`src/rtl/apb_master_arbiter14.sv`:
```
// apb_master_arbiter14: round-robin arbiter driving one APB master port; optional ACCESS watchdog under APB_ARB_TIMEOUT_EN
module apb_master_arbiter14 #(
  parameter int NUM_REQ        = 4,
  parameter int PADDR_WIDTH14  = 32,
  parameter int PWDATA_WIDTH14 = 32,
  parameter int PRDATA_WIDTH14 = 32,
  parameter int SEL_LSB        = 12,
  parameter int TIMEOUT_CYCLES = 255
) (
  input  logic                              pclock14,
  input  logic                              preset14,
  input  logic [NUM_REQ-1:0]                req_valid,
  input  logic [NUM_REQ*PADDR_WIDTH14-1:0]  req_addr,
  input  logic [NUM_REQ-1:0]                req_write,
  input  logic [NUM_REQ*PWDATA_WIDTH14-1:0] req_wdata,
  output logic [NUM_REQ-1:0]                req_done,
  output logic [PRDATA_WIDTH14-1:0]         req_rdata,
  output logic                              req_slverr,
  output logic                              busy,
  output logic [2:0]                        grant_id,
  output logic                              timeout_pulse,
  output logic [PADDR_WIDTH14-1:0]          paddr14,
  output logic                              prwd14,
  output logic [PWDATA_WIDTH14-1:0]         pwdata14,
  output logic                              penable14,
  output logic [15:0]                       psel14,
  input  logic [PRDATA_WIDTH14-1:0]         prdata14,
  input  logic                              pready14,
  input  logic                              pslverr14
);
  localparam int IW = (NUM_REQ > 1) ? $clog2(NUM_REQ) : 1;
  if (NUM_REQ < 2 || NUM_REQ > 8) begin : g_bad_num_req
    $error("NUM_REQ must be 2..8");
  end
  if (SEL_LSB + 4 > PADDR_WIDTH14) begin : g_bad_sel_lsb
    $error("SEL_LSB+4 must not exceed PADDR_WIDTH14");
  end
  if (TIMEOUT_CYCLES < 1 || TIMEOUT_CYCLES > 65535) begin : g_bad_timeout
    $error("TIMEOUT_CYCLES must be 1..65535");
  end
  typedef enum logic [1:0] {IDLE, SETUP, ACCESS} state_t;
  state_t state_q;
  logic [IW-1:0] last_q;
  logic [IW-1:0] win_d;
  logic [IW-1:0] idx;
  logic found_d;
  logic [NUM_REQ-1:0] elig;
  logic [PADDR_WIDTH14-1:0] win_addr;
`ifdef APB_ARB_TIMEOUT_EN
  logic [15:0] cnt_q;
`endif
  assign elig = req_valid & ~req_done;
  assign win_addr = req_addr[win_d*PADDR_WIDTH14 +: PADDR_WIDTH14];
  // pick the first eligible requester after the last grant; descending scan lets the nearest one win
  always_comb begin
    win_d = '0;
    found_d = 1'b0;
    idx = '0;
    for (int k = NUM_REQ; k >= 1; k--) begin
      idx = IW'((int'(last_q) + k) % NUM_REQ);
      if (elig[idx]) begin
        win_d = idx;
        found_d = 1'b1;
      end
    end
  end
  // APB SETUP/ACCESS sequencing with registered bus and completion outputs
  always_ff @(posedge pclock14 or posedge preset14) begin
    if (preset14) begin
      state_q       <= IDLE;
      last_q        <= IW'(NUM_REQ - 1);
      grant_id      <= '0;
      paddr14       <= '0;
      pwdata14      <= '0;
      prwd14        <= 1'b0;
      penable14     <= 1'b0;
      psel14        <= '0;
      req_done      <= '0;
      req_rdata     <= '0;
      req_slverr    <= 1'b0;
      busy          <= 1'b0;
      timeout_pulse <= 1'b0;
`ifdef APB_ARB_TIMEOUT_EN
      cnt_q         <= '0;
`endif
    end else begin
      req_done      <= '0;
      timeout_pulse <= 1'b0;
      case (state_q)
        IDLE: if (found_d) begin
          paddr14  <= win_addr;
          prwd14   <= req_write[win_d];
          pwdata14 <= req_wdata[win_d*PWDATA_WIDTH14 +: PWDATA_WIDTH14];
          psel14   <= 16'(1) << win_addr[SEL_LSB +: 4];
          grant_id <= 3'(win_d);
          last_q   <= win_d;
          busy     <= 1'b1;
          state_q  <= SETUP;
`ifdef APB_ARB_TIMEOUT_EN
          cnt_q    <= '0;
`endif
        end
        SETUP: begin
          penable14 <= 1'b1;
          state_q   <= ACCESS;
        end
        ACCESS: if (pready14) begin
          req_done   <= NUM_REQ'(1) << grant_id;
          req_rdata  <= prwd14 ? '0 : prdata14;
          req_slverr <= pslverr14;
          psel14     <= '0;
          penable14  <= 1'b0;
          busy       <= 1'b0;
          state_q    <= IDLE;
        end
`ifdef APB_ARB_TIMEOUT_EN
        else if (cnt_q == 16'(TIMEOUT_CYCLES - 1)) begin
          req_done      <= NUM_REQ'(1) << grant_id;
          req_rdata     <= '0;
          req_slverr    <= 1'b1;
          timeout_pulse <= 1'b1;
          psel14        <= '0;
          penable14     <= 1'b0;
          busy          <= 1'b0;
          state_q       <= IDLE;
        end else begin
          cnt_q <= cnt_q + 16'd1;
        end
`endif
        default: state_q <= IDLE;
      endcase
    end
  end
endmodule
```
`config.mk`:
```
export PLATFORM = ihp-sg13g2
export DESIGN_NAME = apb_master_arbiter14
export DESIGN_NICKNAME = d
export VERILOG_FILES = /design/src/rtl/apb_master_arbiter14.sv
export SDC_FILE = /design/constraint.sdc
export NUM_CORES = 1
export LEC_CHECK = 0
export ABC_AREA = 1
export BUFFER_PORTS_ARGS = -buffer_cell sg13g2_buf_4
export CAP_MARGIN = 20
export CORE_MARGIN = 20
export CORE_UTILIZATION = 32
export CTS_CLUSTER_DIAMETER = 60
export DETAILED_ROUTE_END_ITERATION = 8
export HOLD_SLACK_MARGIN = 0.1
export SYNTH_ARGS = -nofsm -noshare
export SYNTH_HDL_FRONTEND = slang
export SYNTH_SLANG_ARGS = --single-unit
```
`constraint.sdc`:
```
create_clock -name pclock14 -period 5.05 [get_ports pclock14]
set_input_delay 0.505 -clock pclock14 [delete_from_list [all_inputs] [get_ports pclock14]]
set_output_delay 0.505 -clock pclock14 [all_outputs]
set_load 0.02 [all_outputs]
```
==> metrics.csv, run 1 <==
metric;value;unit
status;finished with violations;
failing checks;fanout limit;
WP buf/inv;8;
initial antenna violation count;0;
final wirelength;46.8;mm
clock share of power;20.3;%
reg2reg start;last_q[0];
Syn. warnings;1;
P&R area growth vs syn;55.7;%
Initial Util;33.1;%
post-synth cell types;26;
fmax;408;MHz
Slew Viols, Final;0;
pins over their fanout limit;1;
register bit count reported by yosys;126;
Logic pwr share;46.8;%
CP Max Fanout;8;
nets;1781;
commonest non-fill, non-tap cell in the layout;buf_4;
fin crit share;48.5;%
clock root buffer;buf_8;
CP arrival;2.69;ns
TritonRoute pass-1 iters;4;
RSZ-0062 raised after global routing;false;
mean routed wirelength per cell;31.6;um
port bufs;421;
largest net degree at the start of global routing;17;
post-synthesis sequential area ratio;45.2;%
post-synthesis cell area;13600;um2
pwr dens;309;nW/um2
Die Y;247;um
post-route ant nets;0;
peak supply drop;9.09;mV
beginning of the worst hold path;grant_id[0];
vias in the first global route;8954;
via count;7965;
GRT Total Usage;10.0;%
clock-pin slew of the registers on the worst-case setup and hold paths;0.02;ns
syn avg cell area;14.1;um2
Final Skew;0.00650;ns
delay-heaviest family, CP;buffers and inverters;
post-CTS sizing;0;
Tmin final;2.45;ns
Die W;247;um
internal power;4.10;mW
Post-Layout Cell Count;1481;
worst-skew pair later-pin latency;0.37;ns
delay of the slowest critical-path stage;0.21;ns
GRT Residual Overflow;0;
# Taps;0;
Leakage;1430;nW
Net Sw Power;2.46;mW
Die ar.;60800;um2
Core Footprint;41300;um2
Setup-failing EPs final;0;
FP Rows;53;
post-CTS setup buffers;0;
Worst path slowest cell;buf_1;
crit-path cells;buf_1 -> nand3_1 -> nand2_1 -> nand2_2 -> nand2_2 -> nand2_2 -> nand2_2 -> nand2_2 -> inv_4 -> buf_1 -> buf_1 -> buf_1 -> buf_1 -> buf_1 -> buf_1 -> nor2b_1 -> o21ai_1 -> nand3_1;
HP Class;register to register;
crit path from;last_q[0];
gp weighted congestion;0.653;
register share of total power;32.9;%
via/cell ratio;5.38;
Slew @ Worst Pin;0.335;ns
Slew HR;86.6;%
commonest non-fill, non-tap cells in the layout;buf_4, nor2b_1, o21ai_1, nand2_1, nand3_1;
worst setup path class;register to register;
setup TNS;0;ns
crit path capture type;register;
Mapped Cells;970;
Net Sw Frac;37.5;%
Critical Path RT;5.29;ns
Starting DRT DRC Count;380;
first-pass GRT wire length;68.0;mm
share of layout cells above drive strength 1;33.4;%
CTS H-Tree Depth;5;
HPWL after detailed placement;39.7;mm
CTS tree;done;
number of diodes;0;
Longest Clk Path Bufs;3;
cell mode on critical path;buf_1;
Top Ports;424;
clock sink count;126;
maxcap violations;0;
Final Hold Violating Endpoints;0;
# hold bufs at CTS;0;
DP Cell Count;1430;
CTS Buf Count;49;
Post-route DRC;0;
startpoint class of the critical path;register;
==> cell type report <==
class / count / area, um2
Timing Repair Buffer: 530 / 6900
Sequential cell: 126 / 6170
Inverter: 49 / 281
Fill cell: 2440 / 20000
Multi-Input combinational cell: 723 / 6370
Clock buffer: 49 / 1500
Tie cell: 2 / 14.5
Clock inverter: 2 / 10.9
==> power groups by stage <==
stage	sequential, mW	clock, mW	combinational [mW]
finish	2.16	1.33	3.07
global route	2.19	1.40	3.43
floorplan	2.35	0	1.90
global placement	2.16	0	3.06
CTS	2.16	1.35	3.09
detailed placement	2.17	0	3.09
==> through the flow <==
step                      setup slack (ns)  instance area, um2  utilization [%]  power [mW]  hold WS [ns]
after floorplan                       2.18               13700                -        4.24         0.299
after global placement                2.51               19700             47.8        5.22         0.276
after detailed placement              2.37               19700             47.8        5.25         0.282
after CTS                             2.55               21300             51.5        6.60         0.282
after global routing                  2.26               21300             51.5        7.02         0.284
final                                 2.60               21300             51.5        6.56         0.289
==> cells in the mapped netlist (all sizes together) <==
cell	instances	area [um2]
nor2	15	127
a21o	3	38.1
nand2	150	1140
buf	71	820
mux2	1	18.1
inv	49	281
nand2b	2	18.1
tielo	1	7.26
dfrbpq	126	6170
o21ai	157	1420
nor2b	248	2250
xnor2	1	14.5
nor3	5	52.6
a22oi	1	10.8
nand3	134	1220
a21oi	6	54.4
==> per-layer routing <==
metal   vias to the layer above  wire (um)  GRT usage [%]
Metal3                       64      24600           18.7
Metal5                        -          5              0
Metal2                     3633      21900           21.7
Metal1                     4266          -              -
Metal4                        2        311              0
==> flip-flops by register name, summed over array words and instances, names as in the netlist, 2 cells and up <==
| signal | count |
|---|---|
| last_q | 2 |
| state_q | 2 |
| req_rdata | 32 |
| req_done | 4 |
| pwdata14 | 32 |
| grant_id | 2 |
| paddr14 | 32 |
| psel14 | 16 |
==> path summary, 6_finish.rpt <==
check | endpoint | slack [ns] | depth (start not counted)
max | pwdata14[15] | 2.60 | 18
min | req_done[2] | 0.29 | 1
max reg2reg | pwdata14[15] | 2.60 | 18
min reg2reg | req_done[2] | 0.29 | 1
max in group asynchronous | paddr14[29] | 3.53 | 6
min in group asynchronous | pwdata14[25] | 0.51 | 2
==> logic make-up after synthesis <==
family,after synthesis,share of synthesized area (%)
and+or+nand+nor,554,35.2
DFF,126,45.2
buffers and inverters,120,8.07
other,1,0.0532
muxes,1,0.133
AOI/OAI and AO/OA,167,11.2
xor gates and xnor gates,1,0.106
Note: power is estimated with default switching activity, not from simulation.
==> run 2, diff against run 1 <==
- ABC_AREA: 1 -> 0
- clock period: 5.05 -> 2.5 ns (I/O delays scaled with it)
==> run 2 against run 1 <==
The flow still finishes with violations (fanout limit). Non-clock buffer count increased by 4. Sequential power increased by 100%. Synthesized cell count decreased by 46%. Clock power increased by 100%. Register-to-register slack got worse by 1.8 ns. Sequential cell count unchanged. Via count decreased by 25%. Power increased by 81%. Sequential share of layout area increased by 0.53 points. Global-route usage decreased by 0.76 points. Count of clock-buffer cells in the layout unchanged. Critical path type unchanged.
==> metrics.csv, run 2 <==
metric;value;unit;change
CTS tree;done;;
Metal3 routed WL;18.8;mm;-24%
Slew HR;85.2;%;-1.4 points
Top Ports;424;;unchanged
initial antenna violation count;0;;unchanged
post-synthesis sequential area ratio;49.6;%;+4.4 points
Net Sw Frac;26.2;%;-11 points
Die W;237;um;-3.8%
failing checks;fanout limit;;
pwr dens;571;nW/um2;+85%
final hold slack;0.167;ns;-0.122 ns
post-synthesis cell area;12400;um2;-8.9%
Top Registers;paddr14: 32 flops, pwdata14: 32 flops, req_rdata: 32 flops;;
Post-Layout Cell Count;1068;;-28%
Leakage;1300;nW;-9.3%
Slew @ Worst Pin;0.371;ns;+0.0361 ns
Post-route DRC;0;;unchanged
fmax;585;MHz;+43%
clock root buffer;buf_8;;
Tmin final;1.71;ns;-0.742 ns
HP Class;input pin to asynchronous set/reset pin;;
CP Max Fanout;7;;-1
CTS Buf Count;49;;unchanged
Die Y;237;um;-3.8%
register share of total power;36.6;%;+3.7 points
peak supply drop;9.25;mV;+1.7%
syn avg cell area;23.7;um2;+69%
clock share of power;22.3;%;+2.0 points
mean routed wirelength per cell;37.1;um;+17%
commonest non-fill, non-tap cell in the layout;buf_4;;
via/cell ratio;5.60;;+4.1%
Final Skew;0.00495;ns;-0.00155 ns
post-route ant nets;0;;unchanged
CTS H-Tree Depth;5;;unchanged
main area contributors after synthesis;dfrbpq_1, mux4_1, mux2_1, o21ai_1, nand2_1;;
# Taps;0;;unchanged
Metal2 WL;20.6;mm;-5.8%
final wirelength;39.6;mm;-15%
fin crit share;68.3;%;+20 points
clock-pin slew of the registers on the worst-case setup and hold paths;0.02;ns;about the same
startpoint class of the critical path;register;;
Critical Path RT;2.75;ns;-2.54 ns
largest net degree at the start of global routing;17;;unchanged
setup TNS;0;ns;unchanged
r2r setup slk;0.79;ns;-1.81 ns
Longest Clk Path Bufs;3;;unchanged
DP Cell Count;983;;-31%
GRT Total Usage;9.28;%;-0.76 points
Commonest cells post-synth;dfrbpq_1, mux2_1, mux4_1;;
pins over their fanout limit;1;;unchanged
Slew Viols, Final;0;;unchanged
commonest non-fill, non-tap cells in the layout;buf_4, dfrbpq_1, mux2_1, mux4_1, buf_1;;
crit path capture type;register;;
count leader, synth;dfrbpq_1;;
status;finished with violations;;
Setup-failing EPs final;0;;unchanged
number of diodes;0;;unchanged
Logic pwr share;41.1;%;-5.7 points
maxcap violations;0;;unchanged
worst-skew pair later-pin latency;0.37;ns;about the same
Synth area leader;dfrbpq_1;;
post-CTS setup buffers;0;;unchanged
gp weighted congestion;0.656;;+0.43%
HPWL after detailed placement;33.4;mm;-16%
Starting DRT DRC Count;259;;-32%
Net Sw Power;3.12;mW;+27%
worst setup path class;register to register;;
first-pass GRT wire length;56.8;mm;-17%
Primary FF master, synth;dfrbpq_1;;
FP Rows;51;;-3.8%
register bit count reported by yosys;126;;unchanged
Mapped Cells;524;;-46%
share of layout cells above drive strength 1;46.2;%;+13 points
TritonRoute pass-1 iters;4;;unchanged
Core Util, Final;55.0;%;+3.5 points
clock sink count;126;;unchanged
nets;1368;;-23%
post-synth cell types;24;;-7.7%
port bufs;421;;unchanged
GRT Residual Overflow;0;;unchanged
Core Footprint;37900;um2;-8.0%
vias in the first global route;6904;;-23%
Syn. warnings;1;;unchanged
RSZ-0062 raised after global routing;false;;
register area;6170;um2;unchanged
area of the multi-input gates;5800;um2;-8.9%
Final Hold Violating Endpoints;0;;unchanged
area share of the largest cell type after synthesis;49.6;%;+4.4 points
fill cell count;1957;;-20%
P&R area growth vs syn;67.8;%;
internal power;8.79;mW;+110%
CP arrival;1.96;ns;-0.73 ns
via count;5979;;-25%
Die ar.;56200;um2;-7.5%
Initial Util;32.8;%;-0.30 points
routed length on Metal4;229;um;-26%
-- run 2: cell types whose count changed after synthesis, sizes merged, moves of 43 or more --
cell | before | now
nor2b | 248 | 13
nand3 | 134 | 0
o21ai | 157 | 52
nand2 | 150 | 56
mux2 | 1 | 76
mux4 | 0 | 69
inv | 49 | 6
-- run 2: kinds of logic after synthesis --
| logic type | after synthesis | share of synthesized area (%) |
|---|---|---|
| other | 1 | 0.0584 |
| and+or+nand+nor | 137 | 9.31 |
| buffers and inverters | 48 | 3.69 |
| AOI/OAI and AO/OA | 67 | 5.08 |
| muxes | 145 | 32.2 |
| DFF | 126 | 49.6 |
-- run 2: worst paths after layout --
check,startpoint,end,cells after the start
setup / recovery,req_done[0],pwdata14[28],8
hold / removal,preset14,req_rdata[25],2
setup reg to reg,req_done[0],pwdata14[28],8
hold reg to reg,req_rdata[15],req_rdata[15],2
max in group asynchronous,preset14,paddr14[12],5
min in group pclock14,req_wdata[9],pwdata14[9],3
-- run 2: cell type report --
type | instances | area share [%]
repair buffers | 534 | 35.2
flip-flops and latches | 126 | 29.6
multi-input cells | 349 | 27.8
clock buffers | 49 | 7.21
inverters | 6 | 0.165
tie cells | 2 | 0.0695
clock inverters | 2 | 0.0522
-- run 2: worst max-delay path, cell delays in order, from the launching register on --
cell	delay [ns]
dfrbpq_1	0.19
nand2b_1	0.13
o21ai_1	0.14
a21o_1	0.15
nand2_1	0.29
buf_1	0.24
buf_1	0.19
mux4_1	0.13
mux2_1	0.12
-- run 2: stage by stage --
| stage | worst slack [ns] | total power, mW | cell area, um2 |
|---|---|---|---|
| floorplan | 0.938 | 7.34 | 12400 |
| global placement | 0.688 | 9.25 | 18800 |
| detailed placement | 0.658 | 9.29 | 18800 |
| CTS | 0.772 | 12.0 | 20900 |
| global route | 0.624 | 12.5 | 20900 |
| finish | 0.791 | 11.9 | 20900 |
-- run 2: metal layers --
metal / up-vias / share of wire (%) / global-route usage (%)
Metal1: 3195 / - / -
Metal2: 2744 / 52 / 21.8
Metal3: 38 / 47 / 15.9
Metal4: 2 / 0.58 / 0
Metal5: - / 0.020 / 0
-- run 2: timing repair --
action	CTS	global route
hold endpoints to repair	34	0
endpoints found under the setup margin	0	0
hold buffers	34	0
resized for setup	0	0
-- run 2: power by group through the flow --
stage | sequential, mW | clock, mW | combinational (mW)
floorplan | 4.76 | 0 | 2.58
CTS | 4.37 | 2.70 | 4.95
finish | 4.36 | 2.66 | 4.89
global placement | 4.36 | 0 | 4.89
detailed placement | 4.38 | 0 | 4.91
global route | 4.44 | 2.80 | 5.22
==> run 3, diff against run 2 <==
- clock period: 2.5 -> 1.6 ns (I/O delays scaled with it)
==> run 3 against run 2 <==
The flow still finishes with violations (fanout limit). Fmax is 15% higher. Largest cell class unchanged. Sequential share of layout area shrank 0.37 points. Cell count up 1.1%. Largest power group unchanged. Power rose by 58%. Via count rose by 1.0%. Critical path type unchanged.
==> metrics.csv, run 3 (same netlist as run 2, synthesis figures left out) <==
metric;value;unit;change
Final Skew;0.00475;ns;-0.000200 ns
via/cell ratio;5.59;;-0.10%
beginning of the worst hold path;req_wdata[5];;
delay of the slowest critical-path stage;0.27;ns;-0.02 ns
pins over their fanout limit;1;;unchanged
port bufs;421;;unchanged
HP Class;input pin to register;;
failing checks;fanout limit;;
Top Registers;paddr14: 32 flops, pwdata14: 32 flops, req_rdata: 32 flops;;
Slew @ Worst Pin;0.260;ns;-0.111 ns
FP Rows;51;;unchanged
final hold slack;0.142;ns;-0.0257 ns
GRT Total Usage;9.23;%;-0.045 points
crit-path cells;nand2b_1 -> o21ai_1 -> a21o_1 -> buf_4 -> buf_2 -> mux4_1 -> mux2_1;;
largest net degree at the start of global routing;17;;unchanged
r2r worst-path depth;7;;-1
nets;1380;;+0.88%
Starting DRT DRC Count;279;;+7.7%
Core Footprint;37900;um2;unchanged
fill cell count;1933;;-1.2%
CTS tree;done;;
pwr dens;891;nW/um2;+56%
fin crit share;93.0;%;+25 points
Setup-failing EPs final;0;;unchanged
R2R Path End;pwdata14[18];;
clock sink count;126;;unchanged
# Taps;0;;unchanged
number of diodes;0;;unchanged
Slew Viols, Final;0;;unchanged
CP Max Fanout;7;;unchanged
reg2reg start;req_done[1];;
commonest non-fill, non-tap cells in the layout;buf_4, dfrbpq_1, mux2_1, mux4_1, buf_1;;
initial antenna violation count;0;;unchanged
Die Y;237;um;unchanged
worst setup path class;register to register;;
Leakage;1280;nW;-0.91%
via count;6040;;+1.0%
Die W;237;um;unchanged
Tmin final;1.49;ns;-0.221 ns
Die ar.;56200;um2;unchanged
Critical Path RT;1.84;ns;-0.91 ns
Metal2 WL;20.8;mm;+1.0%
first-pass GRT wire length;56.4;mm;-0.65%
Worst path slowest cell;mux4_1;;
hold depth;3;;
RSZ-0062 raised after global routing;false;;
worst-skew pair later-pin latency;0.37;ns;about the same
P&R area growth vs syn;69.9;%;
startpoint class of the critical path;register;;
GRT Residual Overflow;0;;unchanged
CTS Buf Count;49;;unchanged
maxcap violations;0;;unchanged
commonest non-fill, non-tap cell in the layout;buf_4;;
final wirelength;39.7;mm;+0.20%
clock-pin slew of the registers on the worst-case setup and hold paths;0.02;ns;about the same
Hold EP;pwdata14[5];;
CTS H-Tree Depth;5;;unchanged
Slew HR;89.6;%;+4.4 points
post-route ant nets;0;;unchanged
crit path capture type;register;;
vias in the first global route;6934;;+0.43%
gp weighted congestion;0.659;;+0.46%
setup TNS;0;ns;unchanged
peak supply drop;15.5;mV;+67%
share of layout cells above drive strength 1;47.1;%;+0.97 points
crit path from;req_done[1];;
Longest Clk Path Bufs;3;;unchanged
Initial Util;32.8;%;unchanged
TritonRoute pass-1 iters;4;;unchanged
mean routed wirelength per cell;36.7;um;-0.92%
CP arrival;1.73;ns;-0.23 ns
Post-route DRC;0;;unchanged
Final Hold Violating Endpoints;0;;unchanged
Top Ports;424;;unchanged
status;finished with violations;;
fmax;672;MHz;+15%
clock root buffer;buf_8;;
r2r setup slk;0.11;ns;-0.68 ns
Metal3 routed WL;18.6;mm;-0.90%
HPWL after detailed placement;33.4;mm;about the same
routed length on Metal4;270;um;+18%
[run 3: cell count changes in the layout (fill, tap and decap cells not counted), sizes merged]
cell / change
buf: +11
dlygate4sd3: +1
[run 3: worst max-delay path by stage]
stage	endpoint	slack, ns
finish	pwdata14[18]	0.11
global route	psel14[10]	0.00003
CTS	pwdata14[18]	0.06
detailed placement	paddr14[6]	0.05
global placement	paddr14[1]	0.09
floorplan	busy	0.13
[run 3: repair_timing]
action                                  4_1_cts  5_1_grt
hold endpoints to repair                     38        0
endpoints found under the setup margin        0       23
setup buffers                                 0        4
hold buffers                                 35        0
resized for setup                             0        3
[run 3: metrics by stage]
stage          instance area [um2]  instances  setup WS, ns  util, %  power, mW
6_report                     21100       1080         0.112     55.7       18.8
5_1_grt                      21100       1080     0.0000262     55.7       19.7
4_1_cts                      21100       1076        0.0586     55.6       19.0
3_5_place_dp                 19000        990        0.0534     50.1       14.7
3_3_place_gp                 19000        990        0.0885     50.1       14.7
2_1_floorplan                12400        525         0.128        -       11.5
[run 3: power breakdown]
part	switching, mW	internal (mW)
Clock	1.18	2.96
Sequential	0.530	6.27
Combinational	3.21	4.68
[run 3: worst max-delay path: cells and delay by family, from the launching register on]
kind | cells | cell delay (ns)
simple gates | 1 | 0.14
flops | 1 | 0.19
mux | 2 | 0.40
compound gates | 2 | 0.28
buf+inv | 2 | 0.36
[run 3: layout make-up]
type	instances	area (um2)	share of cell area (%)
Sequential cell	126	6170	29.2
Timing Repair Buffer	546	7590	35.9
Clock inverter	2	10.9	0.0515
Tie cell	2	14.5	0.0687
Inverter	6	34.5	0.163
Clock buffer	49	1500	7.12
Multi-Input combinational cell	349	5810	27.5
[run 3: per-layer routing]
| layer | up-vias | global-route usage (%) | share of wire [%] |
|---|---|---|---|
| Metal5 | - | 0 | 0 |
| Metal2 | 2769 | 22.0 | 52 |
| Metal3 | 52 | 15.5 | 47 |
| Metal1 | 3219 | - | - |
| Metal4 | 0 | 0 | 0.68 |
